**src/rtl/imem_pkg.sv**
```systemverilog
// Shared definitions for the instruction-memory boot/fetch front end:
// phase encoding, default address width and the filler word returned
// for misaligned fetches.
package imem_pkg;

  // Byte address width of the instruction memory (2 KiB).
  localparam int IMEM_ADDR_W = 11;

  // Word returned when a fetch address is not word aligned (addi x0,x0,0).
  localparam logic [31:0] NOP_WORD = 32'h0000_0013;

  // Operating phase of the arbiter.
  typedef enum logic [0:0] {
    ST_LOAD = 1'b0,
    ST_RUN  = 1'b1
  } imem_state_e;

  // True when the low two address bits do not select a word boundary.
  function automatic logic is_misaligned(input logic [1:0] addr_lo);
    return (addr_lo != 2'b00);
  endfunction

endpackage

```
**src/rtl/imem_boot_arbiter.sv**
```systemverilog
// Owner of the single instruction-memory port. After reset it streams
// loader bytes into memory (fetch stalled). Once the image is complete it
// serves word fetches with a registered one-cycle response. A reload pulse
// returns it to the loading phase.
module imem_boot_arbiter
  import imem_pkg::*;
#(
  parameter int ADDR_W = IMEM_ADDR_W
) (
  input  logic              i_clk,
  input  logic              i_reset,
  input  logic              i_ld_valid,
  input  logic [7:0]        i_ld_byte,
  input  logic              i_ld_last,
  output logic              o_ld_ready,
  input  logic              i_reload,
  input  logic              i_fetch_req,
  input  logic [ADDR_W-1:0] i_fetch_addr,
  output logic              o_fetch_valid,
  output logic [31:0]       o_fetch_data,
  output logic [ADDR_W-1:0] o_mem_addr,
  output logic              o_mem_we,
  output logic [7:0]        o_mem_wdata,
  input  logic [31:0]       i_mem_rdata,
  output logic              o_boot_done,
  output logic [ADDR_W:0]   o_ld_count,
  output logic              o_misalign
);

  imem_state_e       state_r;
  logic [ADDR_W-1:0] wr_ptr_r;
  logic [ADDR_W:0]   ld_count_r;
  logic              fetch_valid_r;
  logic [31:0]       fetch_data_r;
  logic              misalign_r;
  logic              boot_done_r;

  logic              ld_ready_s;
  logic              mem_we_s;
  logic [ADDR_W-1:0] mem_addr_s;
  logic [7:0]        mem_wdata_s;
  logic              ld_fire_s;
  logic              ld_final_s;

  // A loader byte is committed only in LOAD and only when no reload wins the cycle.
  always_comb begin
    ld_fire_s  = 1'b0;
    ld_final_s = 1'b0;
    if (state_r == ST_LOAD && i_ld_valid && !i_reload) begin
      ld_fire_s  = 1'b1;
      ld_final_s = i_ld_last || (wr_ptr_r == {ADDR_W{1'b1}});
    end else begin
      ld_fire_s  = 1'b0;
      ld_final_s = 1'b0;
    end
  end

  // Memory port mux: loader owns the port in LOAD, fetch address drives it in RUN.
  always_comb begin
    ld_ready_s  = 1'b0;
    mem_we_s    = 1'b0;
    mem_addr_s  = {ADDR_W{1'b0}};
    mem_wdata_s = 8'h00;
    case (state_r)
      ST_LOAD: begin
        ld_ready_s  = 1'b1;
        mem_addr_s  = wr_ptr_r;
        mem_wdata_s = i_ld_byte;
        mem_we_s    = ld_fire_s;
      end
      ST_RUN: begin
        ld_ready_s  = 1'b0;
        mem_addr_s  = i_fetch_addr;
        mem_wdata_s = 8'h00;
        mem_we_s    = 1'b0;
      end
      default: begin
        ld_ready_s  = 1'b0;
        mem_addr_s  = {ADDR_W{1'b0}};
        mem_wdata_s = 8'h00;
        mem_we_s    = 1'b0;
      end
    endcase
  end

  // Phase FSM with registered boot status, load counters and fetch response.
  always_ff @(posedge i_clk or posedge i_reset) begin
    if (i_reset) begin
      state_r       <= ST_LOAD;
      wr_ptr_r      <= {ADDR_W{1'b0}};
      ld_count_r    <= {(ADDR_W+1){1'b0}};
      fetch_valid_r <= 1'b0;
      fetch_data_r  <= 32'h0000_0000;
      misalign_r    <= 1'b0;
      boot_done_r   <= 1'b0;
    end else begin
      case (state_r)
        ST_LOAD: begin
          // Fetch is stalled while loading; requests are dropped, not queued.
          fetch_valid_r <= 1'b0;
          if (i_reload) begin
            wr_ptr_r   <= {ADDR_W{1'b0}};
            ld_count_r <= {(ADDR_W+1){1'b0}};
          end else if (ld_fire_s) begin
            wr_ptr_r   <= wr_ptr_r + ADDR_W'(1);
            ld_count_r <= ld_count_r + (ADDR_W+1)'(1);
            if (ld_final_s) begin
              state_r     <= ST_RUN;
              boot_done_r <= 1'b1;
            end
          end
        end
        ST_RUN: begin
          if (i_reload) begin
            // Reload beats any same-cycle fetch.
            state_r       <= ST_LOAD;
            boot_done_r   <= 1'b0;
            wr_ptr_r      <= {ADDR_W{1'b0}};
            ld_count_r    <= {(ADDR_W+1){1'b0}};
            misalign_r    <= 1'b0;
            fetch_valid_r <= 1'b0;
          end else begin
            fetch_valid_r <= i_fetch_req;
            if (i_fetch_req) begin
              if (is_misaligned(i_fetch_addr[1:0])) begin
                fetch_data_r <= NOP_WORD;
                misalign_r   <= 1'b1;
              end else begin
                fetch_data_r <= i_mem_rdata;
              end
            end
          end
        end
        default: begin
          state_r       <= ST_LOAD;
          boot_done_r   <= 1'b0;
          fetch_valid_r <= 1'b0;
        end
      endcase
    end
  end

  assign o_ld_ready    = ld_ready_s;
  assign o_mem_we      = mem_we_s;
  assign o_mem_addr    = mem_addr_s;
  assign o_mem_wdata   = mem_wdata_s;
  assign o_fetch_valid = fetch_valid_r;
  assign o_fetch_data  = fetch_data_r;
  assign o_boot_done   = boot_done_r;
  assign o_ld_count    = ld_count_r;
  assign o_misalign    = misalign_r;

endmodule

```
**config.mk**
```make
export PLATFORM = asap7
export DESIGN_NAME = imem_boot_arbiter
export DESIGN_NICKNAME = d
export VERILOG_FILES = /design/src/rtl/imem_pkg.sv /design/src/rtl/imem_boot_arbiter.sv
export SDC_FILE = /design/constraint.sdc
export NUM_CORES = 1
export LEC_CHECK = 0
export ABC_CLOCK_PERIOD_IN_PS = 370
export BUFFER_PORTS_ARGS = -buffer_cell BUFx2_ASAP7_75t_R
export CORE_MARGIN = 1
export CORE_UTILIZATION = 51
export CORNER = TC
export CTS_BUF_LIST = BUFx16f_ASAP7_75t_R
export DETAILED_ROUTE_END_ITERATION = 10
export PLACE_DENSITY = 0.94
export SLEW_MARGIN = 20
export SYNTH_ARGS = -nofsm -noshare
export SYNTH_HDL_FRONTEND = slang
export SYNTH_SLANG_ARGS = --single-unit
```
**constraint.sdc**
```tcl
# times in ps, capacitances in fF
create_clock -name i_clk -period 370 [get_ports i_clk]
set_clock_uncertainty 5 [all_clocks]
set_input_delay 55.5 -clock i_clk [delete_from_list [all_inputs] [get_ports i_clk]]
set_output_delay 55.5 -clock i_clk [all_outputs]
set_load 10 [all_outputs]
```
==> impl_results.md, run 1 <==
* Post-Layout Cell Count at 577
* Die width at 11.3 um
* Worst skew pair latency at 46 ps
* RSZ-0062 raised after global routing: false
* CORE AREA at 85.3 um^2
* R2r setup slk at 63 ps
* Ports at 125
* TritonCTS Buffers at 9
* Avg Vias per Cell at 6.24
* Crit share post-route at 0.928
* Fin. Hold Viols at 0
* DIE AREA at 129 um^2
* Max Slew Vio Count at 0
* Tot Pwr at 598 uW
* I/O Buffers at 124
* Distinct cells, synth at 24
* Worst EP required at 310 ps
* DR WL M4 at 172 um
* Setup Total Neg Slack at 0 ps
* Detailed Routing Iterations Pass 1 at 4
* WL final at 988 um
* Largest net degree at the start of global routing at 60
* Vias at 3601
* Clk slew on worst S/H paths at 10 ps
* Synth Cell Area at 44.5 um^2
* Rows at 34
* # clock sinks at 59
* Worst-margin pin slew at 188 ps
* P&R area growth vs syn at 37.2%
* DRC violations left at 0
* Most frequent cells after synthesis: DFFASRHQNx1, INVx1, AO21x1
* CP max-delay cell: INVx1
* Sw Share at 0.380
* Die H at 11.3 um
* Area leader, netlist: DFFASRHQNx1
* Max-cap viol count at 0
* Critical path cell sequence: INVx1 -> BUFx3 -> NAND2x1 -> OAI21x1 -> BUFx2
* Mean post-synth cell area at 0.138 um^2
* Post-synthesis cell count at 322
* Cell Pwr Density at 9800 nW/um^2
* GRT busiest layer: M2
* Largest cells by area after synthesis: DFFASRHQNx1, AO21x1, AND3x1, INVx1, AND2x2
* Max VDD drop at 0.00412 V
* Final WS setup at 26.5 ps
* Fin crit period at 343 ps
* CP Class: register to output port
* Finish-stage setup viols at 0
* DR iter-0 viols at 97
* ANT cells at 0
* Max-Slew Margin vs Limit at 0.412
* Synthesis-stage register bit count at 59
* NetSw at 227 uW
* Logic pwr share at 0.301
* Sequential share of power at 0.257
* GPL Wtd Cong at 0.541
* Vias in the first global route at 3465
* Cts hold-fix bufs at 0
* # nets final at 561
* Clk network pwr share at 0.442
* Post-cts sizing count at 0
* CP endpoint kind: output port
* CP startpoint kind: register
* Status: finished, final reports clean
* First-pass GRT wire length at 1580 um
* Clock buffer depth at 2
* M2 Track Usage GR at 0.204
* DP Cell Count at 559
* WP data arrival at 283 ps
* GRT M3 Usage at 0.193
* Total track usage at 0.0971
* CP peak stage delay at 66 ps
* M3 WL post-DR at 460 um
* Ys async rst share at 1.00
* Synth warn at 1
* P_int at 371 uW
* CTS H-Tree Depth at 3
* Achievable Freq at 2910 MHz
* Antenna-violating nets left at 0
* Setup Fix Bufs, Post-CTS at 0
* Post-synth top flop: DFFASRHQNx1
* Remaining Overflow, GRT at 0
* WL per Instance at 1.71 um
* GR Util M4 at 0.0511
* Initial Utilization at 0.522
* DRT M2 WL at 316 um
* Ratio of cells with drive above 1 in the final layout at 0.369
* Worst min path class: input pin to asynchronous set/reset pin
* Seq/Total Area, Yosys at 0.502
* Dpl ws at 62.4 ps
* Yosys top cell area share at 0.502
* Final HPWL from detailed placement at 758 um
* CTS tree: built
* Root buffer cell: BUFx16f
* Peak fanout along the critical path at 15
* Leak at 48.3 nW
## power by group through the flow
stage | Combinational, mW | Clock [mW] | Sequential [mW]
after floorplan | 0.135 | 0 | 0.156
after global placement | 0.177 | 0 | 0.155
after detailed placement | 0.178 | 0 | 0.156
after CTS | 0.179 | 0.267 | 0.154
after global routing | 0.186 | 0.273 | 0.154
final | 0.180 | 0.264 | 0.154
## flip-flops by register name, indices dropped and copies added (netlist names)
register,flops
o_ld_count,12
wr_ptr_r,11
state_r,1
o_misalign,1
o_fetch_valid,1
o_fetch_data,32
o_boot_done,1
## stage by stage
step,util,hold slack (ps),cell area (um^2)
5_1_grt,0.716,18.9,61.1
3_5_place_dp,0.669,56.0,57.1
3_3_place_gp,0.669,55.8,57.1
6_report,0.716,20.0,61.1
2_1_floorplan,-,52.7,47.0
4_1_cts,0.709,33.1,60.5
## final cells by class
| type | count | area [um^2] |
|---|---|---|
| well taps | 68 | 1.98 |
| inverters | 59 | 2.60 |
| repair buffers | 133 | 10.2 |
| tie cells | 59 | 2.58 |
| clock buffers | 9 | 2.89 |
| flip-flops and latches | 59 | 22.4 |
| multi-input cells | 183 | 17.9 |
| clock inverters | 7 | 0.539 |
| fillers | 431 | 24.2 |
## critical path: cells and delay by family (launching register included)
kind	cells	cell delay [ps]
compound gates	1	8
simple gates	1	13
buf+inv	3	151
flops	1	60
## placed cells by master, fill, tap and decap left out
cell type / instances
OA21x2: 4
NOR3x1: 3
BUFx3: 7
OR5x1: 7
XOR2x2: 3
AOI21x1: 5
BUFx12f: 1
AND2x2: 20
INVx4: 3
BUFx16f: 10
INVx1: 58
AND3x1: 35
OR4x1: 12
XNOR2x2: 3
AO221x1: 2
AO21x1: 44
TIEHIx1: 59
INVx2: 2
AO21x2: 1
OR3x1: 9
NAND2x1: 8
BUFx2: 124
INVx3: 3
OR2x2: 3
DFFASRHQNx1: 59
OA211x2: 4
NOR2x1: 7
OAI21x1: 13
## final timing paths
| check | start | endpoint | cells after the start |
|---|---|---|---|
| setup / recovery | state_r | o_mem_addr[10] | 5 |
| hold / removal | i_reset | o_fetch_valid | 2 |
| setup reg to reg | o_ld_count[0] | o_ld_count[8] | 4 |
| hold reg to reg | wr_ptr_r[8] | wr_ptr_r[8] | 1 |
| max in group asynchronous | i_reset | o_ld_count[3] | 3 |
| min in group i_clk | i_ld_last | state_r | 2 |
## per-layer routing
metal,part of all wire,up-vias
M3,0.47,306
M4,0.17,52
M1,-,1367
M7,0,-
M2,0.32,1876
M5,0.039,0
M6,0,0
## kinds of logic (layout without fill, tap and decap cells)
logic type	after synthesis	in the layout	synth area share
other	1	59	0.000983
and+or+nand+nor	104	104	0.218
AOI/OAI and AO/OA	73	73	0.162
xor gates and xnor gates	6	6	0.0216
buffers and inverters	79	208	0.0950
DFF	59	59	0.502
Power figures use the tool's default switching activity.
==> run 2: changes to the inputs <==
- ABC_AREA: not set -> 1
- CORE_UTILIZATION: 51 -> 52
- PLACE_DENSITY: 0.94 -> 0.95
==> impl_results.md, run 2 <==
* Status: finished, final reports clean
* Crit share post-route at 0.968 (+0.0394)
* CP peak stage delay at 69 ps (+3 ps)
* WL final at 1070 um (+8.6%)
* Synth warn at 1 (unchanged)
* CORE AREA at 85.8 um^2 (+0.58%)
* Vias at 3700 (+2.7%)
* # nets final at 585 (+4.3%)
* Vias in the first global route at 3633 (+4.8%)
* Cell Pwr Density at 10400 nW/um^2 (+6.0%)
* Post-cts sizing count at 0 (unchanged)
* Total track usage at 0.103 (+0.00604)
* Synth Cell Area at 45.7 um^2 (+2.6%)
* DR iter-0 viols at 98 (+1.0%)
* DRC violations left at 0 (unchanged)
* Most common cell after layout, fill and taps aside: BUFx2
* Largest net degree at the start of global routing at 60 (unchanged)
* Max VDD drop at 0.00411 V (-0.30%)
* ANT cells at 0 (unchanged)
* Post-synthesis cell count at 343 (+6.5%)
* Max-cap viol count at 0 (unchanged)
* Remaining Overflow, GRT at 0 (unchanged)
* Finish-stage setup viols at 0 (unchanged)
* Distinct cells, synth at 25 (+4.2%)
* WL per Instance at 1.79 um (+4.3%)
* Buffers & Inverters on Critical Path at 3 (unchanged)
* Tot Pwr at 649 uW (+8.5%)
* Yosys top cell area share at 0.490 (-0.0128)
* CP startpoint kind: register
* DIE AREA at 129 um^2 (+0.53%)
* Area leader, netlist: DFFASRHQNx1
* Synthesis-stage register bit count at 59 (unchanged)
* First-pass GRT wire length at 1680 um (+6.3%)
* Seq/Total Area, Yosys at 0.490 (-0.0128)
* RSZ-0062 raised after global routing: false
* # clock sinks at 59 (unchanged)
* Clk slew on worst S/H paths at 10 ps (about the same)
* GPL Wtd Cong at 0.549 (+1.5%)
* Worst reg2reg path depth at 6 (+2)
* Fillers at 412 (-4.4%)
* WP data arrival at 298 ps (+15 ps)
* Post-synth top flop: DFFASRHQNx1
* Critical path cell sequence: INVx1 -> BUFx3 -> NOR2x1 -> AO21x1 -> BUFx2
* Initial Utilization at 0.533 (+0.0106)
* Root buffer cell: BUFx16f
* Detailed Routing Iterations Pass 1 at 4 (unchanged)
* Setup Total Neg Slack at 0 ps (unchanged)
* CP Class: register to output port
* Worst min path class: input pin to asynchronous set/reset pin
* Critical path depth in cells at 5 (unchanged)
* P&R area growth vs syn at 36.8%
* Most frequent cells after synthesis: INVx1, DFFASRHQNx1, AO21x1
* Largest cells by area after synthesis: DFFASRHQNx1, AO21x1, NOR2x1, AND3x1, INVx1
* Final HPWL from detailed placement at 795 um (+4.8%)
* Avg Vias per Cell at 6.16 (-1.4%)
* TritonCTS Buffers at 9 (unchanged)
* I/O Buffers at 124 (unchanged)
* Die width at 11.4 um (+0.26%)
* Worst skew pair latency at 47 ps (about the same)
* Most frequent cell after synthesis: INVx1
* Ys async rst share at 1.00 (unchanged)
* Setup Fix Bufs, Post-CTS at 0 (unchanged)
* CTS tree: built
* Peak fanout along the critical path at 15 (unchanged)
* Ports at 125 (unchanged)
* Clock buffer depth at 2 (unchanged)
* Fin crit period at 358 ps (+14.6 ps)
* Rows at 34 (unchanged)
* CP max-delay cell: INVx1
* CP delay by family, top: buffers and inverters
* Leak at 48.4 nW (+0.15%)
* Achievable Freq at 2790 MHz (-4.1%)
* CTS H-Tree Depth at 3 (unchanged)
* Fin. Hold Viols at 0 (unchanged)
* CP endpoint kind: output port
* Worst-margin pin slew at 140 ps (-48.5 ps)
* Mean post-synth cell area at 0.133 um^2 (-3.7%)
* Cts hold-fix bufs at 0 (unchanged)
* Antenna-violating nets left at 0 (unchanged)
* Ratio of cells with drive above 1 in the final layout at 0.343 (-0.0260)
* Die H at 11.4 um (+0.26%)
* R2r setup slk at 59 ps (-4 ps)
* Largest register FFs at 32 (unchanged)
* Most frequent cells in the layout: BUFx2, INVx1, DFFASRHQNx1, TIEHIx1, AO21x1
* Max Slew Vio Count at 0 (unchanged)
* Worst EP required at 310 ps (about the same)
* Max-Slew Margin vs Limit at 0.563 (+0.151)
[run 2: cell types whose count changed in the layout (fill, tap and decap cells not counted), moves of 5 or more]
cell / previous run / this run
AO21x1: 44 / 49
INVx1: 58 / 64
OR4x1: 12 / 0
OR5x1: 7 / 0
NOR2x1: 7 / 35
AND2x2: 20 / 11
OA21x2: 4 / 13
NAND2x1: 8 / 20
[run 2: final cells by class]
| class | count | area, um^2 | share of cell area |
|---|---|---|---|
| clock buffers | 9 | 2.89 | 0.0462 |
| clock inverters | 7 | 0.539 | 0.00863 |
| inverters | 69 | 3.16 | 0.0506 |
| multi-input cells | 198 | 18.8 | 0.300 |
| flip-flops and latches | 59 | 22.4 | 0.358 |
| well taps | 68 | 1.98 | 0.0317 |
| tie cells | 59 | 2.58 | 0.0413 |
| repair buffers | 132 | 10.2 | 0.163 |
[run 2: cell families after synthesis]
| kind of cell | after synthesis | synth area share |
|---|---|---|
| buffers and inverters | 85 | 0.0983 |
| other | 1 | 0.000958 |
| AO/OA/AOI/OAI | 85 | 0.185 |
| flip-flops | 59 | 0.490 |
| AND/OR/NAND/NOR | 113 | 0.226 |
[run 2: power by group]
group / total [mW] / switching [mW] / internal [mW] / leakage (nW)
combinational: 0.212 / 0.152 / 0.0606 / 34.4
clock: 0.269 / 0.0953 / 0.174 / 5.19
sequential: 0.168 / 0.0126 / 0.155 / 8.82
total: 0.649 / 0.260 / 0.389 / 48.4
[run 2: metal layers]
metal  vias to the layer above  GRT usage  wire, um
M1                        1390          -         -
M2                        1930      0.223       336
M3                         308      0.208       514
M4                          72     0.0335       152
M5                           0     0.0424        69
M6                           0          0         0
M7                           -          0         0
[run 2: final timing paths]
check | startpoint | end
hold reg to reg | o_misalign | o_misalign
setup / recovery | state_r | o_mem_addr[8]
max in group asynchronous | i_reset | o_ld_count[9]
hold / removal | i_reset | o_boot_done
min in group i_clk | i_ld_last | o_boot_done
setup reg to reg | state_r | o_fetch_data[3]
[run 2: worst reg2reg max path, stage by stage (launching register included)]
cell	delay (ps)
DFFASRHQNx1	59
INVx1	69
NAND2x2	27
NOR2x2	16
BUFx3	49
AND3x1	43
AO21x1	21
[run 2: metrics by stage]
step	setup slack [ps]	std cells	area [um^2]	hold slack, ps	util
final	11.9	601	62.5	17.3	0.729
after global placement	62.2	583	58.4	52.3	0.681
after global routing	4.14	601	62.5	16.6	0.729
after CTS	14.1	599	61.9	29.7	0.721
after detailed placement	62.4	583	58.4	53.0	0.681
after floorplan	41.8	401	48.2	50.2	-
==> run 3: changes to the inputs <==
- CORE_UTILIZATION: 52 -> 45
- PLACE_DENSITY: 0.95 -> 0.85
- SETUP_SLACK_MARGIN: not set -> 50.0
==> impl_results.md, run 3 (synthesized netlist as in run 2, its figures left out) <==
* Leak at 48.5 nW (+0.31%)
* Initial Utilization at 0.455 (-0.0774)
* Vias at 3704 (+0.11%)
* Largest net degree at the start of global routing at 60 (unchanged)
* Avg Vias per Cell at 6.09 (-1.0%)
* I/O Buffers at 124 (unchanged)
* Reg-to-reg startpoint: state_r
* WL per Instance at 1.71 um (-4.0%)
* Die H at 12.1 um (+6.2%)
* Most common cell after layout, fill and taps aside: BUFx2
* Fin crit period at 305 ps (-53.2 ps)
* Max VDD drop at 0.00520 V (+26%)
* DIE AREA at 146 um^2 (+13%)
* Root buffer cell: BUFx16f
* WL final at 1040 um (-2.9%)
* Achievable Freq at 3280 MHz (+17%)
* Max Slew Vio Count at 0 (unchanged)
* Sequential share of power at 0.262 (+0.004)
* # nets final at 586 (+0.17%)
* Ratio of cells with drive above 1 in the final layout at 0.360 (+0.0162)
* CP Class: register to output port
* Clock buffer depth at 2 (unchanged)
* DRC violations left at 0 (unchanged)
* Antenna-violating nets left at 0 (unchanged)
* Setup crit start: state_r
* Status: finished, final reports clean
* Worst hold slack at 23.0 ps (+5.61 ps)
* Detailed Routing Iterations Pass 1 at 4 (unchanged)
* Max-cap viol count at 0 (unchanged)
* Fillers at 498 (+21%)
* DR iter-0 viols at 61 (-38%)
* P&R area growth vs syn at 37.3%
* Logic pwr share at 0.330 (+0.003)
* Peak fanout along the critical path at 14 (-1)
* Clk network pwr share at 0.408 (-0.007)
* Cell Pwr Density at 10200 nW/um^2 (-1.7%)
* # clock sinks at 59 (unchanged)
* Most frequent cells in the layout: BUFx2, INVx1, DFFASRHQNx1, TIEHIx1, AO21x1
* Worst EP required at 310 ps (about the same)
* Cts hold-fix bufs at 0 (unchanged)
* Max-Slew Margin vs Limit at 0.632 (+0.0684)
* Worst skew pair latency at 46 ps (about the same)
* Sw Share at 0.394 (-0.00603)
* WP data arrival at 244 ps (-53 ps)
* Worst-margin pin slew at 118 ps (-21.9 ps)
* NetSw at 252 uW (-2.9%)
* Total track usage at 0.0888 (-0.0143)
* Largest register FFs at 32 (unchanged)
* Worst min path class: input pin to asynchronous set/reset pin
* CTS H-Tree Depth at 3 (unchanged)
* TritonCTS Buffers at 9 (unchanged)
* CTS tree: built
* Fin. Hold Viols at 0 (unchanged)
* GPL Wtd Cong at 0.534 (-2.7%)
* RSZ-0062 raised after global routing: false
* CP endpoint kind: output port
* First-pass GRT wire length at 1700 um (+1.1%)
* Vias in the first global route at 3592 (-1.1%)
* CORE AREA at 100 um^2 (+17%)
* CP startpoint kind: register
* Final HPWL from detailed placement at 787 um (-0.91%)
* Remaining Overflow, GRT at 0 (unchanged)
* Rows at 37 (+8.8%)
* Finish-stage setup viols at 0 (unchanged)
* ANT cells at 0 (unchanged)
* P_int at 388 uW (-0.44%)
* Clk slew on worst S/H paths at 10 ps (about the same)
* Die width at 12.1 um (+6.2%)
* Ports at 125 (unchanged)
* Setup Total Neg Slack at 0 ps (unchanged)
* Crit share post-route at 0.824 (-0.144)
[run 3: changes by cell type in the layout (fill, tap and decap cells not counted)]
| cell | delta |
|---|---|
| BUFx4f | +1 |
| AO21x2 | +7 |
| INVx5 | -2 |
| AO21x1 | -7 |
| INVx2 | +3 |
| BUFx10 | +1 |
| BUFx16f | -1 |
| INVx1 | -1 |
[run 3: power groups by stage]
stage | Sequential, mW | Clock [mW] | Combinational [mW]
floorplan | 0.169 | 0 | 0.163
global placement | 0.170 | 0 | 0.207
detailed placement | 0.170 | 0 | 0.208
CTS | 0.168 | 0.263 | 0.209
global route | 0.169 | 0.270 | 0.218
finish | 0.168 | 0.261 | 0.211
[run 3: timing repair]
action | 4_1_cts | 5_1_grt
resized for setup | 1 | 1
setup endpoints to repair | 7 | 6
setup buffers | 0 | 2
[run 3: area by class of cell]
type / instances / area [um^2] / area share
Clock buffer: 9 / 2.89 / 0.0460
Timing Repair Buffer: 133 / 10.2 / 0.163
Tap cell: 74 / 2.16 / 0.0344
Sequential cell: 59 / 22.4 / 0.357
Clock inverter: 7 / 0.452 / 0.00721
Inverter: 69 / 3.18 / 0.0507
Tie cell: 59 / 2.58 / 0.0412
Multi-Input combinational cell: 198 / 18.9 / 0.301
[run 3: path summary, 6_finish.rpt]
kind,end,slack [ps],cells after the start
setup reg to reg,o_fetch_data[22],94,7
hold / removal,o_fetch_data[3],23,2
hold reg to reg,o_misalign,53,1
min in group i_clk,o_boot_done,30,3
setup / recovery,o_mem_addr[3],65,5
max in group asynchronous,wr_ptr_r[4],223,4
[run 3: through the flow]
stage / power [mW] / cells / area (um^2) / utilization / worst slack (ps)
2_1_floorplan: 0.332 / 401 / 48.3 / - / 51.3
3_3_place_gp: 0.377 / 588 / 58.6 / 0.584 / 72.9
3_5_place_dp: 0.378 / 588 / 58.6 / 0.584 / 69.1
4_1_cts: 0.640 / 604 / 62.0 / 0.618 / 50.5
5_1_grt: 0.658 / 608 / 62.7 / 0.625 / 56.2
6_report: 0.640 / 608 / 62.7 / 0.625 / 65.2
[run 3: layer usage]
| metal | global-route usage | vias to the layer above | share of wire | wire length, um |
|---|---|---|---|---|
| M1 | - | 1392 | - | - |
| M2 | 0.193 | 1947 | 0.33 | 343 |
| M3 | 0.179 | 299 | 0.49 | 508 |
| M4 | 0.0340 | 66 | 0.13 | 136 |
| M5 | 0.0321 | 0 | 0.051 | 53 |
| M6 | 0 | 0 | 0 | 0 |
| M7 | 0 | - | 0 | 0 |
[run 3: worst max-delay path: stages, from the launching register on]
cell,delay (ps)
DFFASRHQNx1,63
INVx2,21
BUFx4f,32
NOR2x1,15
AO21x2,27
BUFx2,35
